File: src/rtl/prog_loader_if.sv
// Byte-stream valid/ready channel into the boot loader.
interface prog_loader_if #(
  parameter int unsigned DataWidth = 8
) ();
  logic                 valid;
  logic                 ready;
  logic                 last;
  logic [DataWidth-1:0] data;

  modport master (
    output valid,
    output data,
    output last,
    input  ready
  );

  modport slave (
    input  valid,
    input  data,
    input  last,
    output ready
  );
endinterface

File: src/rtl/prog_loader.sv
// Boot-time program loader: streams bytes into program memory and holds the core until done.
// Define PROG_LOADER_CHECKSUM_EN to require a trailing XOR checksum byte after the program.
module prog_loader #(
  parameter int unsigned DataWidth = 8,
  parameter int unsigned AddrWidth = 5
) (
  input  logic                 clk_i,
  input  logic                 rst_ni,
  input  logic                 start_i,
  prog_loader_if.slave         in_if,
  output logic                 mem_wr_o,
  output logic [AddrWidth-1:0] mem_addr_o,
  output logic [DataWidth-1:0] mem_data_o,
  output logic                 cpu_hold_o,
  output logic                 busy_o,
  output logic                 done_o,
  output logic                 err_o,
  output logic [AddrWidth:0]   count_o
);

  localparam int unsigned CntWidth = AddrWidth + 1;

  typedef enum logic [2:0] {
    StIdle,
    StLoad,
`ifdef PROG_LOADER_CHECKSUM_EN
    StCheck,
`endif
    StRun,
    StErr
  } state_e;

  state_e                 state_q, state_d;
  logic [AddrWidth-1:0]   ptr_q, ptr_d;
  logic [CntWidth-1:0]    count_q, count_d;
  logic                   mem_wr_q, mem_wr_d;
  logic [AddrWidth-1:0]   mem_addr_q, mem_addr_d;
  logic [DataWidth-1:0]   mem_data_q, mem_data_d;
  logic                   accept;
  logic                   load_end;
`ifdef PROG_LOADER_CHECKSUM_EN
  logic [DataWidth-1:0]   csum_q, csum_d;
`endif

  // Ready depends on state only so the upstream source never sees a combinational loop.
  always_comb begin
    in_if.ready = 1'b0;
    unique case (state_q)
      StLoad:  in_if.ready = 1'b1;
`ifdef PROG_LOADER_CHECKSUM_EN
      StCheck: in_if.ready = 1'b1;
`endif
      default: in_if.ready = 1'b0;
    endcase
  end

  assign accept   = in_if.valid & in_if.ready;
  assign load_end = in_if.last | (&ptr_q);

  always_comb begin
    state_d    = state_q;
    ptr_d      = ptr_q;
    count_d    = count_q;
    mem_wr_d   = 1'b0;
    mem_addr_d = mem_addr_q;
    mem_data_d = mem_data_q;
`ifdef PROG_LOADER_CHECKSUM_EN
    csum_d     = csum_q;
`endif
    if (start_i) begin
      // Restart wins over any byte accepted in the same cycle; that byte is dropped.
      state_d = StLoad;
      ptr_d   = '0;
      count_d = '0;
`ifdef PROG_LOADER_CHECKSUM_EN
      csum_d  = '0;
`endif
    end else begin
      case (state_q)
        StLoad: begin
          if (accept) begin
            mem_wr_d   = 1'b1;
            mem_addr_d = ptr_q;
            mem_data_d = in_if.data;
            count_d    = count_q + CntWidth'(1);
`ifdef PROG_LOADER_CHECKSUM_EN
            csum_d     = csum_q ^ in_if.data;
`endif
            if (load_end) begin
`ifdef PROG_LOADER_CHECKSUM_EN
              state_d = StCheck;
`else
              state_d = StRun;
`endif
            end else begin
              ptr_d = ptr_q + AddrWidth'(1);
            end
          end
        end
`ifdef PROG_LOADER_CHECKSUM_EN
        StCheck: begin
          if (accept) begin
            state_d = (in_if.data == csum_q) ? StRun : StErr;
          end
        end
`endif
        default: ;
      endcase
    end
  end

  always_ff @(posedge clk_i or negedge rst_ni) begin
    if (!rst_ni) begin
      state_q    <= StIdle;
      ptr_q      <= '0;
      count_q    <= '0;
      mem_wr_q   <= 1'b0;
      mem_addr_q <= '0;
      mem_data_q <= '0;
`ifdef PROG_LOADER_CHECKSUM_EN
      csum_q     <= '0;
`endif
    end else begin
      state_q    <= state_d;
      ptr_q      <= ptr_d;
      count_q    <= count_d;
      mem_wr_q   <= mem_wr_d;
      mem_addr_q <= mem_addr_d;
      mem_data_q <= mem_data_d;
`ifdef PROG_LOADER_CHECKSUM_EN
      csum_q     <= csum_d;
`endif
    end
  end

  assign mem_wr_o   = mem_wr_q;
  assign mem_addr_o = mem_addr_q;
  assign mem_data_o = mem_data_q;
  assign count_o    = count_q;
  assign cpu_hold_o = (state_q != StRun);
  assign done_o     = (state_q == StRun);
`ifdef PROG_LOADER_CHECKSUM_EN
  assign busy_o     = (state_q == StLoad) | (state_q == StCheck);
  assign err_o      = (state_q == StErr);
`else
  assign busy_o     = (state_q == StLoad);
  assign err_o      = 1'b0;
`endif

endmodule
File: src/flat_wrapper.sv
// flat-port wrapper written by rule: the top's interface ports become plain ports
module prog_loader_flat 
#(
  parameter int unsigned DataWidth = 8,
  parameter int unsigned AddrWidth = 5
)
  (clk_i, rst_ni, start_i, mem_wr_o, mem_addr_o, mem_data_o, cpu_hold_o, busy_o, done_o, err_o, count_o, in_if_valid, in_if_data, in_if_last, in_if_ready);
  prog_loader_if #(.DataWidth(DataWidth)) in_if_i ();
  input  logic clk_i;
  input  logic rst_ni;
  input  logic start_i;
  output logic mem_wr_o;
  output logic [AddrWidth-1:0] mem_addr_o;
  output logic [DataWidth-1:0] mem_data_o;
  output logic cpu_hold_o;
  output logic busy_o;
  output logic done_o;
  output logic err_o;
  output logic [AddrWidth:0] count_o;
  input wire logic [$bits(in_if_i.valid)-1:0] in_if_valid;
  input wire logic [$bits(in_if_i.data)-1:0] in_if_data;
  input wire logic [$bits(in_if_i.last)-1:0] in_if_last;
  output wire logic [$bits(in_if_i.ready)-1:0] in_if_ready;
  assign in_if_i.valid = in_if_valid;
  assign in_if_i.data = in_if_data;
  assign in_if_i.last = in_if_last;
  assign in_if_ready = in_if_i.ready;
  prog_loader #(.DataWidth(DataWidth), .AddrWidth(AddrWidth)) u_core (.clk_i(clk_i), .rst_ni(rst_ni), .start_i(start_i), .in_if(in_if_i), .mem_wr_o(mem_wr_o), .mem_addr_o(mem_addr_o), .mem_data_o(mem_data_o), .cpu_hold_o(cpu_hold_o), .busy_o(busy_o), .done_o(done_o), .err_o(err_o), .count_o(count_o));
endmodule
File: config.mk
export PLATFORM = asap7
export DESIGN_NAME = prog_loader_flat
export DESIGN_NICKNAME = d
export VERILOG_FILES = /design/src/rtl/prog_loader_if.sv /design/src/rtl/prog_loader.sv /design/src/flat_wrapper.sv
export SDC_FILE = /design/constraint.sdc
export NUM_CORES = 1
export LEC_CHECK = 0
export BUFFER_PORTS_ARGS = -buffer_cell BUFx2_ASAP7_75t_R
export CORE_MARGIN = 1.5
export CORE_UTILIZATION = 25
export CORNER = WC
export DETAILED_ROUTE_END_ITERATION = 8
export PLACE_DENSITY = 0.54
export SYNTH_ARGS = -nofsm -noshare
export SYNTH_HDL_FRONTEND = slang
export SYNTH_SLANG_ARGS = --single-unit
File: constraint.sdc
# times in ps, capacitances in fF
create_clock -name clk_i -period 419 [get_ports clk_i]
set_clock_uncertainty 20 [all_clocks]
set_input_delay 41.9 -clock clk_i [delete_from_list [all_inputs] [get_ports clk_i]]
set_output_delay 41.9 -clock clk_i [all_outputs]
set_load 10 [all_outputs]
==> PnR_summary.wiki, run 1 <==
{| class="wikitable"
! Metric !! Value
|-
| Result of the run || complete, no violations
|-
| Setup Crit Path Kind || reg -> out
|-
| Cell-by-cell listing of the critical path || BUFx2 -> NAND2x1 -> INVx1 -> BUFx2
|-
| Max-slew headroom || 41.4%
|-
| Minimum clock period || 396 ps
|-
| Unrepaired setup endpoints after global routing || no
|-
| Transition time at the pin with the least slew margin || 188 ps
|-
| Total number of clock tree sinks || 27
|-
| Global-route wire length before repair || 645 microns
|-
| Kind of end point of the critical path || output port
|-
| Slowest cell on the critical path || DFFASRHQNx1
|-
| Total die area || 138 sq um
|-
| Overall Power || 151 uW
|-
| Layout-stage area growth over the synthesis result || 39.5%
|-
| Number of diodes || 0
|-
| Number of cells produced by synthesis || 132
|-
| Critical path's most frequent cell || BUFx2
|-
| Final nets || 238
|-
| Core Footprint || 72.8 sq um
|-
| Final number of max-transition violations || 0
|-
| Post-synth cell types || 26
|-
| Drt via density || 4.99
|-
| Final weighted congestion in routability-driven placement || 0.506
|-
| Max VDD drop || 0.00145 V
|-
| Final Hold Slack || 4.18 ps
|-
| Count of yosys warnings during synthesis || 1
|-
| Power per standard cell area || 5630 nW/um^2
|-
| Final standard cell count with taps included and fillers excluded || 286
|-
| Final hold vios || 0
|-
| Sequential share of the synthesized area || 53.4%
|-
| Critical Path RT || 357 ps
|-
| Proportion of synthesized flip-flops having asynchronous set or reset || 100%
|-
| Total wire length || 389 microns
|-
| Total gr overflow || 0
|-
| Die Wd || 11.8 microns
|-
| DRC violations left || 0
|-
| Latest clock arrival within the worst-skew pair || 78 ps
|-
| Deepest clock path buffer count || 2
|-
| Buffers added on ports || 36
|-
| CTS H-Tree Depth || 1
|-
| Cells resized by post-CTS repair || 0
|-
| Maximum number of pins on one net before global-route repair || 28
|-
| Number of vias in the routed layout || 1427
|-
| Crit Path Max Fanout || 4
|-
| Total leakage power || 251 nW
|-
| Flop and latch count out of synthesis || 27
|-
| Number of placement rows || 31
|-
| Minimum setup slack in the final design || 23.2 ps
|-
| Max-cap check violation count || 0
|-
| Worst slack at placement || 41.1 ps
|-
| Number of placed instances, taps included || 260
|-
| Clk slew on worst S/H paths || 76 ps
|-
| Final routed wire length divided by cell count || 1.36 microns
|-
| Stage delay of the slowest cell on the critical path || 114 ps
|-
| Mean instance size in the synthesized netlist || 0.145 sq um
|-
| Peak clock frequency supported by timing || 2530 MHz
|-
| Crit path launch type || flop
|-
| Internal reg-to-reg setup slack || 32 ps
|-
| Initial standard-cell utilization of the core || 26.3%
|-
| Overall Global Routing Usage || 3.56%
|-
| Final HPWL from detailed placement || 301 microns
|-
| Part of the cycle the worst path needs || 94.5%
|-
| Fraction of layout cells with a size suffix above 1 || 44.2%
|-
| WP data arrival || 334 ps
|-
| Antenna-violating nets left || 0
|-
| Root Driver || BUFx2
|-
| Commonest register cell after synthesis || DFFASRHQNx1
|-
| Number of hold buffers added after cts || 22
|-
| Setup fix buffers added after clock tree synthesis || 0
|-
| Number of detailed-routing iterations run before antenna repair || 2
|-
| Io pins || 38
|-
| CTS tree || built
|-
| Number of violations reported at the end of detailed-routing iteration 0 || 26
|-
| Min-delay worst type || in -> async
|-
| Final setup violation count || 0
|-
| Final total negative setup slack || 0 ps
|-
| Overall die height || 11.8 microns
|-
| Number of CTS-inserted buffers || 3
|-
| Number of global-route vias before repair || 1428
|-
| Cell area after synthesis || 19.2 sq um
|}
-- critical path, delay by kind of cell (launching register included) --
| kind | cells | cell delay (ps) |
|---|---|---|
| flops | 1 | 114 |
| simple gates | 1 | 24 |
| buf+inv | 3 | 116 |
-- kinds of logic after synthesis --
logic type	after synthesis	synth area share, %
AO/OA/AOI/OAI	28	14.9
AND/OR/NAND/NOR	38	19.9
flip-flops	27	53.4
XOR/XNOR	1	0.837
buffers and inverters	36	10.4
other	2	0.457
-- placed cells by master (no fill, tap or decap), drive strengths merged, types with 3 or more instances in the layout --
cell type | synthesis | layout
AND2 | 13 | 13
AND3 | 5 | 5
AO21 | 13 | 13
AOI21 | 6 | 6
BUF | 6 | 71
DFFASRHQN | 27 | 27
INV | 30 | 31
NAND2 | 7 | 7
OA21 | 4 | 4
OAI21 | 4 | 4
OR3 | 4 | 4
OR5 | 3 | 3
TIEHI | 1 | 27
-- stage by stage --
step	cell area, sq um	utilization, %
after floorplan	20.3	-
after global placement	24.8	34.1
after detailed placement	24.8	34.1
after CTS	26.7	36.7
after global routing	26.7	36.7
final	26.7	36.7
-- sequential cells by signal, indices dropped and copies added, names as in the netlist --
name and cells:
u_core.mem_addr_o 5, u_core.ptr_q 5, u_core.mem_wr_o 1, u_core.mem_data_o 8
u_core.state_q 2, u_core.count_o 6
-- cells in the mapped netlist, types with 3 or more instances --
library cell | count | area share (%)
INVx1 | 28 | 6.4
DFFASRHQNx1 | 27 | 53
AND2x2 | 11 | 5.0
AO21x1 | 11 | 5.0
NAND2x1 | 7 | 3.2
AOI21x1 | 6 | 3.7
OA21x2 | 4 | 2.1
OAI21x1 | 4 | 2.4
OR3x1 | 4 | 1.8
AND3x1 | 3 | 1.4
BUFx2 | 3 | 1.1
BUFx6f | 3 | 2.3
OR5x1 | 3 | 1.8
-- final timing paths --
kind | from | endpoint | cells after the start
max | u_core.state_q[0] | done_o | 4
min | rst_ni | u_core.mem_data_o[6] | 3
max reg2reg | u_core.state_q[1] | u_core.mem_addr_o[1] | 5
min reg2reg | u_core.mem_addr_o[3] | u_core.mem_addr_o[3] | 2
max in group asynchronous | rst_ni | u_core.count_o[0] | 3
min in group clk_i | start_i | u_core.state_q[1] | 4
-- layer usage --
layer  global-route usage (%)  wire length [microns]
M2                       8.05                    164
M3                       6.90                    170
M4                       1.71                     42
M5                      0.719                     12
M6                          0                      0
M7                          0                      0
-- power by group --
part	total, mW	switching (mW)	leakage, nW	internal (mW)
combinational	0.0692	0.0458	189	0.0232
clock	0.0256	0.0187	4.24	0.00693
sequential	0.0557	0.00317	58.0	0.0525
-- area by class of cell --
type / instances / area, sq um
Clock buffer: 3 / 0.219
Clock inverter: 1 / 0.0875
Fill cell: 401 / 46.0
Inverter: 30 / 1.34
Multi-Input combinational cell: 67 / 6.84
Sequential cell: 27 / 10.2
Tap cell: 62 / 1.81
Tie cell: 28 / 1.22
Timing Repair Buffer: 68 / 4.97
Note: power is estimated with default switching activity, not from simulation.
==> run 2: changes to the inputs <==
--- a/config.mk
+++ b/config.mk
@@ -5,6 +5,7 @@
 export SDC_FILE = /design/constraint.sdc
 export NUM_CORES = 1
 export LEC_CHECK = 0
+export ABC_AREA = 1
 export BUFFER_PORTS_ARGS = -buffer_cell BUFx2_ASAP7_75t_R
 export CORE_MARGIN = 1.5
 export CORE_UTILIZATION = 25
==> PnR_summary.wiki, run 2 <==
{| class="wikitable"
! Metric !! Value
|-
| Result of the run || complete, no violations
|-
| Top library cells by usage in the layout, fill and taps aside || BUFx2 (63), INVx1 (27), DFFASRHQNx1 (27), TIEHIx1 (27), AO21x1 (18)
|-
| Post-layout utilization of the core || 34.6% (-2.1 points)
|-
| Drt via density || 5.01 (+0.48%)
|-
| Slowest cell on the critical path || DFFASRHQNx1
|-
| Fraction of layout cells with a size suffix above 1 || 34.0% (-10 points)
|-
| Flop and latch count out of synthesis || 27 (unchanged)
|-
| Number of violations reported at the end of detailed-routing iteration 0 || 37 (+42%)
|-
| Clock share of power || 18.1% (+1.1 points)
|-
| Post-synth top area share || 49.5% (-4.0 points)
|-
| Critical Path RT || 357 ps (about the same)
|-
| Top post-synthesis cells by area || DFFASRHQNx1 (49%), AO21x1 (7.6%), INVx1 (5.9%)
|-
| Layout-stage area growth over the synthesis result || 35.1%
|-
| CTS H-Tree Depth || 1 (unchanged)
|-
| Number of cells produced by synthesis || 151 (+14%)
|-
| Total wire length || 417 microns (+7.2%)
|-
| Max-slew headroom || 42.7% (+1.3 points)
|-
| Crit path launch type || flop
|-
| Post-synth cell types || 24 (-7.7%)
|-
| Min-delay worst type || in -> reg
|-
| Global-route wire length before repair || 682 microns (+5.7%)
|-
| Internal reg-to-reg setup slack || 23 ps (-8 ps)
|-
| Unrepaired setup endpoints after global routing || no
|-
| Switching portion of total power || 46.5% (+1.6 points)
|-
| Io pins || 38 (unchanged)
|-
| CTS tree || built
|-
| Setup fix buffers added after clock tree synthesis || 0 (unchanged)
|-
| Synth cell count leaders || INVx1 (28), DFFASRHQNx1 (27), AO21x1 (18)
|-
| WP data arrival || 335 ps (about the same)
|-
| Logic gate share of total power || 43.2% (-2.8 points)
|-
| Number of placed instances, taps included || 278 (+6.9%)
|-
| Number of global-route vias before repair || 1404 (-1.7%)
|-
| Clk slew on worst S/H paths || 81 ps (+5 ps)
|-
| Number of flip-flops under the largest register name || 8 (unchanged)
|-
| Crit-path leading delay family || flip-flops
|-
| Total gr overflow || 0 (unchanged)
|-
| Mean instance size in the synthesized netlist || 0.137 sq um (-5.6%)
|-
| Final nets || 249 (+4.6%)
|-
| Final-layout fill cell count || 429 (+7.0%)
|-
| Total leakage power || 259 nW (+3.0%)
|-
| Cell-by-cell listing of the critical path || INVx2 -> NOR2x2 -> BUFx2
|-
| Final weighted congestion in routability-driven placement || 0.503 (-0.47%)
|-
| Final total negative setup slack || 0 ps (unchanged)
|-
| Origin of the critical flop-to-flop path || u_core.state_q[0]
|-
| Kind of end point of the critical path || output port
|-
| Source of the worst hold timing path || start_i
|-
| Commonest register cell after synthesis || DFFASRHQNx1
|-
| Worst slack at placement || 28.8 ps (-12.4 ps)
|-
| Switching power of the nets || 66.4 uW (-1.9%)
|-
| Deepest clock path buffer count || 2 (unchanged)
|-
| Die Wd || 12.1 microns (+2.9%)
|-
| Number of placement rows || 33 (+6.5%)
|-
| Wire length on M4 || 23 microns (-45%)
|-
| Part of the cycle the worst path needs || 94.8% (+0.30 points)
|-
| Critical path buffers and inverters || 2 (-1)
|-
| Peak clock frequency supported by timing || 2520 MHz (-0.31%)
|-
| Minimum setup slack in the final design || 22.0 ps (-1.24 ps)
|-
| Cell area after synthesis || 20.7 sq um (+8.0%)
|-
| Number of cells on the worst reg-to-reg path || 7 (+2)
|-
| Final number of max-transition violations || 0 (unchanged)
|-
| DRT M2 WL || 183 microns (+12%)
|-
| Final standard cell count with taps included and fillers excluded || 301 (+5.2%)
|-
| Overall Global Routing Usage || 3.54% (-0.026 points)
|-
| Worst Hold Path EP || u_core.state_q[0]
|-
| Stage delay of the slowest cell on the critical path || 140 ps (+25 ps)
|-
| Root Driver || BUFx2
|-
| Count of yosys warnings during synthesis || 1 (unchanged)
|-
| Commonest non-fill, non-tap cell in the layout || BUFx2
|-
| Final routed wire length divided by cell count || 1.39 microns (+1.9%)
|-
| Final HPWL from detailed placement || 314 microns (+4.4%)
|-
| Power per standard cell area || 5110 nW/um^2 (-9.3%)
|-
| Transition time at the pin with the least slew margin || 183 ps (-4.21 ps)
|-
| Initial standard-cell utilization of the core || 25.6% (-0.73 points)
|-
| Latest clock arrival within the worst-skew pair || 82 ps (+4 ps)
|-
| DRC violations left || 0 (unchanged)
|-
| Max-cap check violation count || 0 (unchanged)
|-
| Final hold vios || 0 (unchanged)
|-
| Crit Path Max Fanout || 5 (+1)
|-
| Minimum clock period || 397 ps (+1.24 ps)
|-
| Worst hold path stage count || 3
|-
| Number of detailed-routing iterations run before antenna repair || 2 (unchanged)
|-
| Dominant cell type by area after synthesis || DFFASRHQNx1
|-
| Cell-internal power || 76.1 uW (-7.9%)
|-
| Buffers added on ports || 36 (unchanged)
|-
| Most frequent cell after synthesis || INVx1
|-
| Proportion of synthesized flip-flops having asynchronous set or reset || 100% (unchanged)
|-
| Setup Crit Path Kind || reg -> out
|-
| Number of vias in the routed layout || 1509 (+5.7%)
|-
| Number of CTS-inserted buffers || 3 (unchanged)
|-
| Crit Reg-Reg Endpoint || u_core.ptr_q[0]
|-
| Total number of clock tree sinks || 27 (unchanged)
|-
| Maximum number of pins on one net before global-route repair || 28 (unchanged)
|-
| Sequential cell fraction of total power || 38.8% (+1.8 points)
|-
| Routed M3 length || 195 microns (+15%)
|-
| Antenna-violating nets left || 0 (unchanged)
|-
| Sequential share of the synthesized area || 49.5% (-4.0 points)
|-
| Total die area || 146 sq um (+5.9%)
|-
| Core Footprint || 80.8 sq um (+11%)
|-
| Final setup violation count || 0 (unchanged)
|-
| Max VDD drop || 0.00119 V (-18%)
|-
| Overall die height || 12.1 microns (+2.9%)
|-
| Number of diodes || 0 (unchanged)
|}
-- run 2: what timing repair did --
action	in CTS	in global routing
hold endpoints to repair	40	1
setup endpoints to repair	0	2
resized for setup	0	2
hold buffers	18	1
-- run 2: power groups by stage --
stage          Clock (mW)  Sequential, mW  Combinational [mW]
5_1_grt            0.0283          0.0558              0.0647
3_3_place_gp            0          0.0567              0.0598
3_5_place_dp            0          0.0567              0.0599
2_1_floorplan           0          0.0566              0.0476
4_1_cts            0.0269          0.0553              0.0623
6_report           0.0258          0.0553              0.0616
-- run 2: area by class of cell --
class                           count  area (sq um)  share of cell area, %
Clock inverter                      1        0.0875                  0.313
Clock buffer                        3         0.219                  0.782
Multi-Input combinational cell     84          8.38                   30.0
Timing Repair Buffer               61          4.46                   16.0
Inverter                           31          1.41                   5.06
Tap cell                           66          1.92                   6.89
Tie cell                           28          1.22                   4.38
Sequential cell                    27          10.2                   36.6
-- run 2: cells by family (layout without fill, tap and decap cells) --
logic type      after synthesis  count (layout)  synth area share [%]
buf+inv                      38              96                  9.58
simple gates                 47              47                  21.5
other cells                   2              28                 0.423
compound gates               35              35                  17.5
xor+xnor                      2               2                  1.55
flops                        27              27                  49.5
-- run 2: per-stage QoR --
step | hold slack [ps] | cell area (sq um) | power [mW]
after floorplan | -6.35 | 21.8 | 0.104
after global placement | 66.0 | 26.2 | 0.117
after detailed placement | 64.8 | 26.2 | 0.117
after CTS | 1.68 | 27.8 | 0.145
after global routing | 0.591 | 27.9 | 0.149
final | 1.80 | 27.9 | 0.143
-- run 2: tightest hold or removal path: cells and delay by family --
kind                   cells  cell delay, ps
buffers and inverters      2              64
AO/OA/AOI/OAI              1              35
-- run 2: how the worst max path moves through the flow --
stage	slack, ps	from	cells after the start	to
2_1_floorplan	22	u_core.state_q[1]	6	u_core.ptr_q[1]
3_3_place_gp	32	u_core.state_q[0]	6	u_core.count_o[1]
3_5_place_dp	29	u_core.state_q[0]	6	u_core.count_o[2]
4_1_cts	0.9	u_core.state_q[0]	4	cpu_hold_o
5_1_grt	7	u_core.state_q[0]	7	u_core.ptr_q[0]
6_report	22	u_core.state_q[1]	3	busy_o
-- run 2: per-layer routing --
| layer | GRT usage, % | up-vias | share of wire [%] |
|---|---|---|---|
| M4 | 1.16 | 23 | 5.5 |
| M3 | 6.69 | 61 | 47 |
| M6 | 0 | 0 | 0 |
| M1 | - | 606 | - |
| M5 | 1.11 | 0 | 3.8 |
| M2 | 8.31 | 819 | 44 |
| M7 | 0 | - | 0 |
